$ cat src/rtl/rr_req_arbiter.sv
// Round-robin arbiter for one shared resource: req/gnt hold handshake,
// per-grant hold timeout with re-request masking, and a one-cycle bus turnaround.
module rr_req_arbiter #(
  parameter int NREQ     = 4,
  parameter int MAX_HOLD = 8
) (
  input  logic                    clk,
  input  logic                    rst,
  input  logic [NREQ-1:0]         req,
  output logic [NREQ-1:0]         gnt,
  output logic [$clog2(NREQ)-1:0] gnt_id,
  output logic                    busy,
  output logic                    timeout
);

  localparam int IW = $clog2(NREQ);
  localparam int HW = $clog2(MAX_HOLD + 1);

  typedef enum logic [1:0] {IDLE, BUSY, GAP} state_t;

  state_t          state;
  logic [IW-1:0]   ptr;
  logic [NREQ-1:0] mask;
  logic [HW-1:0]   hold_cnt;
  logic [NREQ-1:0] elig;
  logic [IW-1:0]   win;

  // First eligible index found when searching from p upward with wrap.
  function automatic logic [IW-1:0] pick(input logic [NREQ-1:0] e, input logic [IW-1:0] p);
    logic [IW-1:0] w;
    logic          found;
    int            idx;
    w     = '0;
    found = 1'b0;
    for (int k = 0; k < NREQ; k++) begin
      idx = (int'(p) + k) % NREQ;
      if (!found && e[idx[IW-1:0]]) begin
        w     = idx[IW-1:0];
        found = 1'b1;
      end
    end
    return w;
  endfunction

  function automatic logic [IW-1:0] next_idx(input logic [IW-1:0] i);
    return (i == IW'(NREQ - 1)) ? '0 : i + IW'(1);
  endfunction

  function automatic logic [NREQ-1:0] onehot(input logic [IW-1:0] i);
    logic [NREQ-1:0] v;
    v    = '0;
    v[i] = 1'b1;
    return v;
  endfunction

  assign elig = req & ~mask;
  assign win  = pick(elig, ptr);

  always_ff @(posedge clk or posedge rst) begin
    if (rst) begin
      state    <= IDLE;
      gnt      <= '0;
      gnt_id   <= '0;
      busy     <= 1'b0;
      timeout  <= 1'b0;
      ptr      <= '0;
      mask     <= '0;
      hold_cnt <= '0;
    end else begin
      timeout <= 1'b0;
      // A requester seen low is forgiven; a revoke below re-sets its own bit.
      mask    <= mask & req;
      case (state)
        IDLE: begin
          if (|elig) begin
            gnt      <= onehot(win);
            gnt_id   <= win;
            busy     <= 1'b1;
            hold_cnt <= HW'(1);
            state    <= BUSY;
          end
        end
        BUSY: begin
          if (!req[gnt_id]) begin
            gnt   <= '0;
            busy  <= 1'b0;
            ptr   <= next_idx(gnt_id);
            state <= GAP;
          end else if (hold_cnt == HW'(MAX_HOLD)) begin
            gnt     <= '0;
            busy    <= 1'b0;
            timeout <= 1'b1;
            mask    <= (mask & req) | onehot(gnt_id);
            ptr     <= next_idx(gnt_id);
            state   <= GAP;
          end else begin
            hold_cnt <= hold_cnt + HW'(1);
          end
        end
        GAP:     state <= IDLE;
        default: state <= IDLE;
      endcase
    end
  end

endmodule

$ cat config.mk
export PLATFORM = ihp-sg13g2
export DESIGN_NAME = rr_req_arbiter
export DESIGN_NICKNAME = d
export VERILOG_FILES = /design/src/rtl/rr_req_arbiter.sv
export SDC_FILE = /design/constraint.sdc
export NUM_CORES = 1
export LEC_CHECK = 0
export BUFFER_PORTS_ARGS = -buffer_cell sg13g2_buf_4
export CORE_AREA = 35 35 98 101
export CTS_CLUSTER_SIZE = 6
export DETAILED_ROUTE_END_ITERATION = 16
export DIE_AREA = 0 0 133 136
export PLACE_DENSITY = 0.69
export SLEW_MARGIN = 0
export SYNTH_ARGS = -nofsm -noshare
export SYNTH_HDL_FRONTEND = slang
export SYNTH_SLANG_ARGS = --single-unit
$ cat constraint.sdc
create_clock -name clk -period 1.7 [get_ports clk]
set_input_delay 0.255 -clock clk [delete_from_list [all_inputs] [get_ports clk]]
set_output_delay 0.255 -clock clk [all_outputs]
set_load 0.01 [all_outputs]
==> results of run 1 <==
area by class of cell:
class | instances | area, µm² | area share
multi-input cells | 71 | 787 | 0.374
inverters | 12 | 65.3 | 0.0311
repair buffers | 18 | 225 | 0.107
flip-flops and latches | 20 | 980 | 0.466
clock buffers | 5 | 45.4 | 0.0216
layer usage:
metal	track usage	part of all wire	vias to the layer above
Metal1	-	-	427
Metal5	0	0	-
Metal3	0.0444	0.44	4
Metal4	0	0.0051	0
Metal2	0.0647	0.56	376
flip-flops by register name (all words and copies together), names as in the netlist:
name,count
state,2
mask,4
gnt_id,2
ptr,2
hold_cnt,4
gnt,4
timeout,1
busy,1
cells in the final DEF, fill, tap and decap left out:
cell type,instances
nand4_1,3
nor2b_2,1
nand2_2,2
inv_1,12
nand3_1,8
and3_1,3
o21ai_1,13
dfrbpq_1,20
a21oi_1,3
buf_2,5
or3_2,2
nand2_1,5
nor4_2,2
mux2_1,2
nor2_1,1
nor2b_1,6
a22oi_1,3
mux4_1,1
a21o_1,1
and2_1,2
a221oi_1,1
or2_2,1
or3_1,1
nand2b_1,4
nand3b_1,1
or2_1,2
xor2_1,1
buf_1,5
mux2_2,1
buf_4,13
nor3_2,1
cells by family (layout without fill, tap and decap cells):
kind of cell / after synthesis / count (layout) / synth area share
simple gates: 45 / 45 / 0.256
compound gates: 21 / 21 / 0.111
buf+inv: 14 / 35 / 0.0451
mux: 4 / 4 / 0.0510
flops: 20 / 20 / 0.529
xor+xnor: 1 / 1 / 0.00784
power by group:
part,total (mW),internal [mW],switching [mW]
clock,0.149,0.0584,0.0905
combinational,0.491,0.238,0.253
sequential,0.906,0.818,0.0882
per-stage QoR:
stage / utilization / hold slack, ns / cells / cell area (µm²)
finish: 0.553 / 0.221 / 126 / 2100
global route: 0.553 / 0.196 / 126 / 2100
CTS: 0.553 / 0.213 / 126 / 2100
detailed placement: 0.541 / 0.282 / 121 / 2060
global placement: 0.541 / 0.277 / 121 / 2060
floorplan: - / 0.262 / 105 / 1850
how the worst min path moves through the flow:
stage                      startpoint                 to  slack [ns]  cells after the start
floorplan           mask[0]$_DFF_PP0_  mask[0]$_DFF_PP0_        0.26                      2
global placement    mask[0]$_DFF_PP0_  mask[0]$_DFF_PP0_        0.28                      2
detailed placement  mask[0]$_DFF_PP0_  mask[0]$_DFF_PP0_        0.28                      2
CTS                            req[0]  mask[0]$_DFF_PP0_        0.21                      2
global route                   req[0]  mask[0]$_DFF_PP0_        0.20                      2
finish                         req[0]  mask[0]$_DFF_PP0_        0.22                      2
==> flow_metrics.tcl, run 1 <==
set metrics [dict create \
    status "finished clean" \
    cts_max_level 2 \
    root_buffer "buf_2" \
    wl_metal2_um 1880 \
    final_nets 134 \
    drt-wirelength-per-cell_um 26.6 \
    nWellTaps 0 \
    fmax_mhz 770 \
    syn-cell-area_um2 1850 \
    r2r-end "gnt[3]$_DFFE_PP0P_" \
    n_antenna_cell 0 \
    ys_seq_area_frac 0.529 \
    gp_congestion 0.476 \
    r2r_start "gnt_id[1]$_DFFE_PP0P_" \
    critPathCaptureType "flop" \
    ys_seq_elements 20 \
    p_leak_nw 116 \
    yosys.area.top_type "dfrbpq_1" \
    place.port_buffers 13 \
    worst-path-stages 6 \
    die_w_um 133 \
    cts_setup_buffers 0 \
    vias 807 \
    cp_slowest_cell "mux4_1" \
    synthTopCellsByArea "dfrbpq_1, o21ai_1, nand3_1" \
    critPathLaunchType "flop" \
    grt_max_degree 9 \
    finalPower_mw 1.55 \
    drt-pass1-iter-count 4 \
    cp_common_cell "o21ai_1" \
    core_area_um2 3800 \
    synth_ff_type "dfrbpq_1" \
    crit_fanout 6 \
    viasPerCell 6.40 \
    antenna_found_initial 0 \
    cts_sinks 20 \
    cp.required_ns 1.76 \
    start_util 0.487 \
    insertion_delay_ns 0.19 \
    post-route-min-period_ns 1.30 \
    rsz0062_at_grt "false" \
    setup_viol 0 \
    cp_top_family "multiplexers" \
    wl_metal3_um 1460 \
    yosys_warnings 1 \
    worst_slew_pin_slew_ns 0.253 \
    r2r_setup_slack_ns 0.40 \
    powerDensity_nw_per_um2 735 \
    yosysTopAreaCellShare 0.529 \
    fill_cells 215 \
    grt_first_pass_wirelength_um 5190 \
    drive_above_1_share 0.222 \
    syn-num-nets 111 \
    cts_buffers 5 \
    synthTopCellsByCount "dfrbpq_1, o21ai_1, inv_1" \
    grt_pass1_vias 832 \
    synth.distinct_cells 29 \
    synthCells 105 \
    postRouteAntennaNets 0 \
    synth.avg_cell_area_um2 17.6 \
    routed_wl_um 3350 \
    critical-path-max-stage-delay_ns 0.30 \
    slew_headroom 0.899 \
    cap_violations 0 \
    design.die.area_um2 18100 \
    syn_to_final_growth_pct 13.6 \
    setup.worst_path.class "reg -> reg" \
    path_cells "mux4_1, inv_1, o21ai_1, buf_1, nand3_1, o21ai_1" \
    dp_hpwl_um 2710 \
    endpoint "gnt[3]$_DFFE_PP0P_" \
    fp-row-count 16 \
    setup.worst_path.start "gnt_id[1]$_DFFE_PP0P_" \
    clock_path_buffers 2 \
    crit_arrival_ns 1.36 \
    ioPinCount 14 \
    grt_overflow_total 0 \
    reg2regPathDepth 6 \
    finalHoldViolations 0 \
    cp_num_buf_inv 2 \
    finalWorstSetupSlack_ns 0.402 \
    setup_tns_ns 0 \
    grt_usage 0.0267 \
    hold_buffers 0 \
    wl_metal4_um 17 \
    drv_fanout 0 \
    synth.most_common_cell "dfrbpq_1" \
    drt-initial-drc-count 56 \
    clk_transition_reported_paths_ns 0.06 \
    slew_viol_final 0 \
    clock_skew_ns 0.00335 \
    die_y_um 136 \
    period_share 0.764 \
    ir_worst_vdd_v 0.00462 \
    drc 0 \
    cts_tree "built" \
    pre_cts_ws_ns 0.272 \
    cts_resized 0 \
    hold_path.class "in -> reg" \
]
Note: power is estimated with default switching activity, not from simulation.
==> run 2: changes to the inputs <==
--- a/config.mk
+++ b/config.mk
@@ -10,7 +10,7 @@
 export CTS_CLUSTER_SIZE = 6
 export DETAILED_ROUTE_END_ITERATION = 16
 export DIE_AREA = 0 0 133 136
-export PLACE_DENSITY = 0.69
+export PLACE_DENSITY = 0.72
 export SLEW_MARGIN = 0
 export SYNTH_ARGS = -nofsm -noshare
 export SYNTH_HDL_FRONTEND = slang
==> constraint.sdc (replaced) <==
create_clock -name clk -period 1.12 [get_ports clk]
set_input_delay 0.168 -clock clk [delete_from_list [all_inputs] [get_ports clk]]
set_output_delay 0.168 -clock clk [all_outputs]
set_load 0.01 [all_outputs]
==> run 2 against run 1 <==
Effect of this change:
- final cell count increased by 11%
- total power rose by 57%
- sequential power increased by 48%
- die area did not move
- register-to-register slack got worse by 0.32 ns
- first-iteration DRC count is 38% higher
- flip-flop and latch count did not move
- maximum frequency is 25% higher
- via count grew 6.8%
==> flow_metrics.tcl, run 2 (same netlist as run 1, synthesis figures left out) <==
set metrics [dict create \
    status "finished clean" \
    drt-pass1-iter-count 4 \
    hold_buffers 0 \
    setup_viol 0 \
    drc 0 \
    reg2regPathDepth 6 \
    nWellTaps 0 \
    drt-initial-drc-count 77 \
    slew_viol_final 0 \
    start_util 0.487 \
    insertion_delay_ns 0.20 \
    r2r-end "hold_cnt[2]$_DFFE_PP0P_" \
    cts_buffers 5 \
    post-route-min-period_ns 1.04 \
    powerDensity_nw_per_um2 1090 \
    grt_overflow_total 0 \
    ir_worst_vdd_v 0.00927 \
    wl_metal4_um 121 \
    n_antenna_cell 0 \
    crit_arrival_ns 1.11 \
    pre_cts_ws_ns -0.0282 \
    critPathLaunchType "flop" \
    fp-row-count 16 \
    hp-start "req[2]" \
    fmax_mhz 961 \
    routed_wl_um 3380 \
    r2r_setup_slack_ns 0.08 \
    die_w_um 133 \
    slew_headroom 0.923 \
    wl_metal2_um 1760 \
    hold_path.class "in -> reg" \
    clock_skew_ns 0.00216 \
    grt_first_pass_wirelength_um 5240 \
    cts_tree "built" \
    setup.worst_path.class "reg -> reg" \
    grt_max_degree 9 \
    dp_hpwl_um 2610 \
    place.port_buffers 13 \
    critPathCaptureType "flop" \
    drv_fanout 0 \
    setup.worst_path.start "mask[1]$_DFF_PP0_" \
    finalHoldViolations 0 \
    reg_top3 "gnt: 4 flops, hold_cnt: 4 flops, mask: 4 flops" \
    cts_sinks 20 \
    wl_metal3_um 1500 \
    drt-wirelength-per-cell_um 24.2 \
    hold_path_depth 2 \
    grt_pass1_vias 876 \
    ioPinCount 14 \
    final_common_cell "dfrbpq_1" \
    postRouteAntennaNets 0 \
    die_y_um 136 \
    root_buffer "buf_2" \
    grt_usage 0.0265 \
    finalPower_mw 2.43 \
    holdWs_ns 0.122 \
    layout_common_cells "dfrbpq_1, o21ai_1, buf_4, buf_1, inv_1" \
    fill_cells 206 \
    antenna_found_initial 0 \
    cap_violations 0 \
    worst_slew_pin_slew_ns 0.192 \
    clock_path_buffers 2 \
    cts_max_level 2 \
    rsz0062_at_grt "true" \
    design.die.area_um2 18100 \
    min_to "mask[2]$_DFF_PP0_" \
    syn_to_final_growth_pct 20.3 \
    r2r_start "mask[1]$_DFF_PP0_" \
    cp.required_ns 1.19 \
    gp_congestion 0.485 \
    p_leak_nw 111 \
    vias 862 \
    core_area_um2 3800 \
    period_share 0.929 \
    clk_transition_reported_paths_ns 0.06 \
    viasPerCell 6.16 \
    final_nets 148 \
    drive_above_1_share 0.264 \
    crit_fanout 4 \
    finalWorstSetupSlack_ns 0.0790 \
]
==> run 2: cell types whose count changed in the layout (fill, tap and decap cells not counted) <==
cell / before / now
dfrbpq_1: 20 / 19
nand2b_2: 0 / 1
nor2b_1: 6 / 5
buf_2: 5 / 11
buf_1: 5 / 13
nor2b_2: 1 / 2
dfrbpq_2: 0 / 1
nand2b_1: 4 / 3
==> run 2: worst max path at each step <==
stage	to	slack, ns	cells after the start
after detailed placement	hold_cnt[2]$_DFFE_PP0P_	-0.03	8
final	hold_cnt[2]$_DFFE_PP0P_	0.08	6
after CTS	hold_cnt[2]$_DFFE_PP0P_	0.02	7
after global routing	gnt[3]$_DFFE_PP0P_	-0.03	5
after global placement	hold_cnt[2]$_DFFE_PP0P_	0.002	7
after floorplan	hold_cnt[1]$_DFFE_PP0P_	0.08	5
==> run 2: critical path, cell delays in order (launching register included) <==
cell and delay (ns):
dfrbpq_1 0.21, nor2b_1 0.08, nor4_2 0.17, or3_1 0.15
buf_2 0.11, a22oi_1 0.08, o21ai_1 0.11
==> run 2: timing repair <==
action                                  4_1_cts  5_1_grt
gates resized for setup                       0        5
setup buffers                                 0        3
endpoints found under the setup margin        0        8
==> run 2: final cells by class <==
class	count	area, µm²	share of cell area
timing repair buffer	32	337	0.152
inverter	12	65.3	0.0293
clock buffer	5	45.4	0.0204
sequential	20	982	0.441
multi-input combinational	71	797	0.358
==> run 2: power by group <==
part           switching (mW)  internal, mW
registers              0.0919          1.24
logic                   0.433         0.427
clock network           0.150        0.0888
==> run 2: metrics by stage <==
step	instance area, µm²	cells	utilization	setup TNS, ns
2_1_floorplan	1850	105	-	0
3_3_place_gp	2140	132	0.563	0
3_5_place_dp	2140	132	0.563	-0.0371
4_1_cts	2190	137	0.575	0
5_1_grt	2230	140	0.585	-0.0333
6_report	2230	140	0.585	0
==> run 2: per-layer routing <==
metal / track usage / share of wire
Metal2: 0.0636 / 0.52
Metal3: 0.0446 / 0.44
Metal4: 0 / 0.036
Metal5: 0 / 0
==> run 3: changes to the inputs <==
--- a/config.mk
+++ b/config.mk
@@ -10,7 +10,7 @@
 export CTS_CLUSTER_SIZE = 6
 export DETAILED_ROUTE_END_ITERATION = 16
 export DIE_AREA = 0 0 133 136
-export PLACE_DENSITY = 0.72
+export PLACE_DENSITY = 0.69
 export SLEW_MARGIN = 0
 export SYNTH_ARGS = -nofsm -noshare
 export SYNTH_HDL_FRONTEND = slang
==> constraint.sdc (replaced) <==
create_clock -name clk -period 1.1 [get_ports clk]
set_input_delay 0.165 -clock clk [delete_from_list [all_inputs] [get_ports clk]]
set_output_delay 0.165 -clock clk [all_outputs]
set_load 0.01 [all_outputs]
==> run 3 against run 2 <==
Effect of this change:
- utilization increased by 0.91 points
- die area unchanged
- flip-flop and latch count unchanged
- clock skew up 0.0048 ns
- final area up 1.5%
- highest routed layer unchanged
- count of clock-buffer cells in the layout is the same
- total power rose by 3.8%
- routed wire length grew 5.2%
- clock power increased by 3%
- critical endpoint is now gnt[1]$_DFFE_PP0P_
==> flow_metrics.tcl, run 3 (same netlist as run 1, synthesis figures left out) <==
set metrics [dict create \
    grt_usage 0.0276 \
    cts_sinks 20 \
    n_antenna_cell 0 \
    final_common_cell "dfrbpq_1" \
    cp_num_buf_inv 1 \
    routed_wl_um 3560 \
    critical-path-max-stage-delay_ns 0.23 \
    p_leak_nw 109 \
    setup_viol 0 \
    drt-initial-drc-count 42 \
    status "finished clean" \
    fmax_mhz 951 \
    start_util 0.487 \
    cp_top_family "compound AO/OA/AOI/OAI gates" \
    grt_max_degree 9 \
    grt_overflow_total 0 \
    viasPerCell 6.13 \
    clock_skew_ns 0.00694 \
    nWellTaps 0 \
    ioPinCount 14 \
    drive_above_1_share 0.275 \
    drt-pass1-iter-count 4 \
    crit_fanout 5 \
    reg_top3 "gnt: 4 flops, hold_cnt: 4 flops, mask: 4 flops" \
    insertion_delay_ns 0.20 \
    holdWs_ns 0.126 \
    cp.required_ns 1.18 \
    clk_transition_reported_paths_ns 0.06 \
    dp_hpwl_um 2650 \
    slew_viol_final 0 \
    drt-wirelength-per-cell_um 25.1 \
    grt_first_pass_wirelength_um 5520 \
    drv_fanout 0 \
    rsz0062_at_grt "true" \
    cap_violations 0 \
    cts_max_level 2 \
    finalWorstSetupSlack_ns 0.0486 \
    cp_slowest_cell "dfrbpq_2" \
    pre_cts_ws_ns -0.0240 \
    die_w_um 133 \
    finalHoldViolations 0 \
    ir_worst_vdd_v 0.00713 \
    final_nets 150 \
    drc 0 \
    setup_tns_ns 0 \
    powerDensity_nw_per_um2 1120 \
    root_buffer "buf_2" \
    slew_headroom 0.917 \
    setup.worst_path.class "reg -> reg" \
    cts_tree "built" \
    postRouteAntennaNets 0 \
    hold_buffers 0 \
    gp_congestion 0.478 \
    post-route-min-period_ns 1.05 \
    syn_to_final_growth_pct 22.2 \
    hold_path.class "in -> reg" \
    critPathCaptureType "flop" \
    antenna_found_initial 0 \
    cts_buffers 5 \
    worst_slew_pin_slew_ns 0.209 \
    die_y_um 136 \
    clock_path_buffers 2 \
    place.port_buffers 13 \
    path_cells "mux2_1, a221oi_1, nand2b_1, buf_1, o21ai_1" \
    period_share 0.956 \
    layout_common_cells "dfrbpq_1, buf_1, o21ai_1, buf_4, inv_1" \
    grt_pass1_vias 893 \
    crit_arrival_ns 1.13 \
    design.die.area_um2 18100 \
    critPathLaunchType "flop" \
    core_area_um2 3800 \
    vias 870 \
    fp-row-count 16 \
]
==> run 3: changes by cell type in the layout (fill, tap and decap cells not counted), sizes merged <==
cell	delta
buf	+2
==> run 3: metal layers <==
metal | global-route usage | wire, µm
Metal5 | 0 | 0
Metal4 | 0 | 107
Metal2 | 0.0680 | 1900
Metal3 | 0.0451 | 1550
==> run 3: final timing paths <==
path                               startpoint                       to  slack (ns)  depth (start not counted)
setup / recovery           ptr[1]$_DFFE_PP0P_       gnt[1]$_DFFE_PP0P_        0.05                          5
hold / removal                         req[1]        mask[1]$_DFF_PP0_        0.13                          2
setup reg to reg           ptr[1]$_DFFE_PP0P_       gnt[1]$_DFFE_PP0P_        0.05                          5
hold reg to reg            gnt[0]$_DFFE_PP0P_       gnt[0]$_DFFE_PP0P_        0.30                          2
max in group asynchronous                 rst  hold_cnt[0]$_DFFE_PP0P_        0.59                          3
min in group asynchronous                 rst         busy$_DFFE_PP0P_        0.29                          2
==> run 3: power breakdown <==
group          switching (mW)  internal (mW)  total [mW]
clock network           0.156         0.0906       0.246
logic                   0.446          0.470       0.915
registers              0.0986           1.27        1.36
total                   0.700           1.83        2.53
==> run 3: stage by stage <==
step,util,cell area [µm²],power [mW],instances
after floorplan,-,1850,1.89,105
after global placement,0.566,2150,2.24,131
after detailed placement,0.566,2150,2.26,131
after CTS,0.578,2200,2.50,136
after global routing,0.594,2260,2.67,142
final,0.594,2260,2.53,142
==> run 3: cell type report <==
cell class | instances | area, µm²
fillers | 208 | 1540
flip-flops and latches | 20 | 983
multi-input cells | 71 | 800
repair buffers | 34 | 367
inverters | 12 | 65.3
clock buffers | 5 | 45.4
==> run 3: worst reg2reg max path, stage by stage, from the launching register on <==
cell and delay, ns:
dfrbpq_2 0.23, mux2_1 0.17, a221oi_1 0.19, nand2b_1 0.15, buf_1 0.11, o21ai_1 0.09
==> run 3: repair_timing <==
action                                  4_1_cts  5_1_grt
endpoints found under the hold margin         0        0
endpoints found under the setup margin        0        9
resized for setup                             0        6
setup buffers                                 0        6
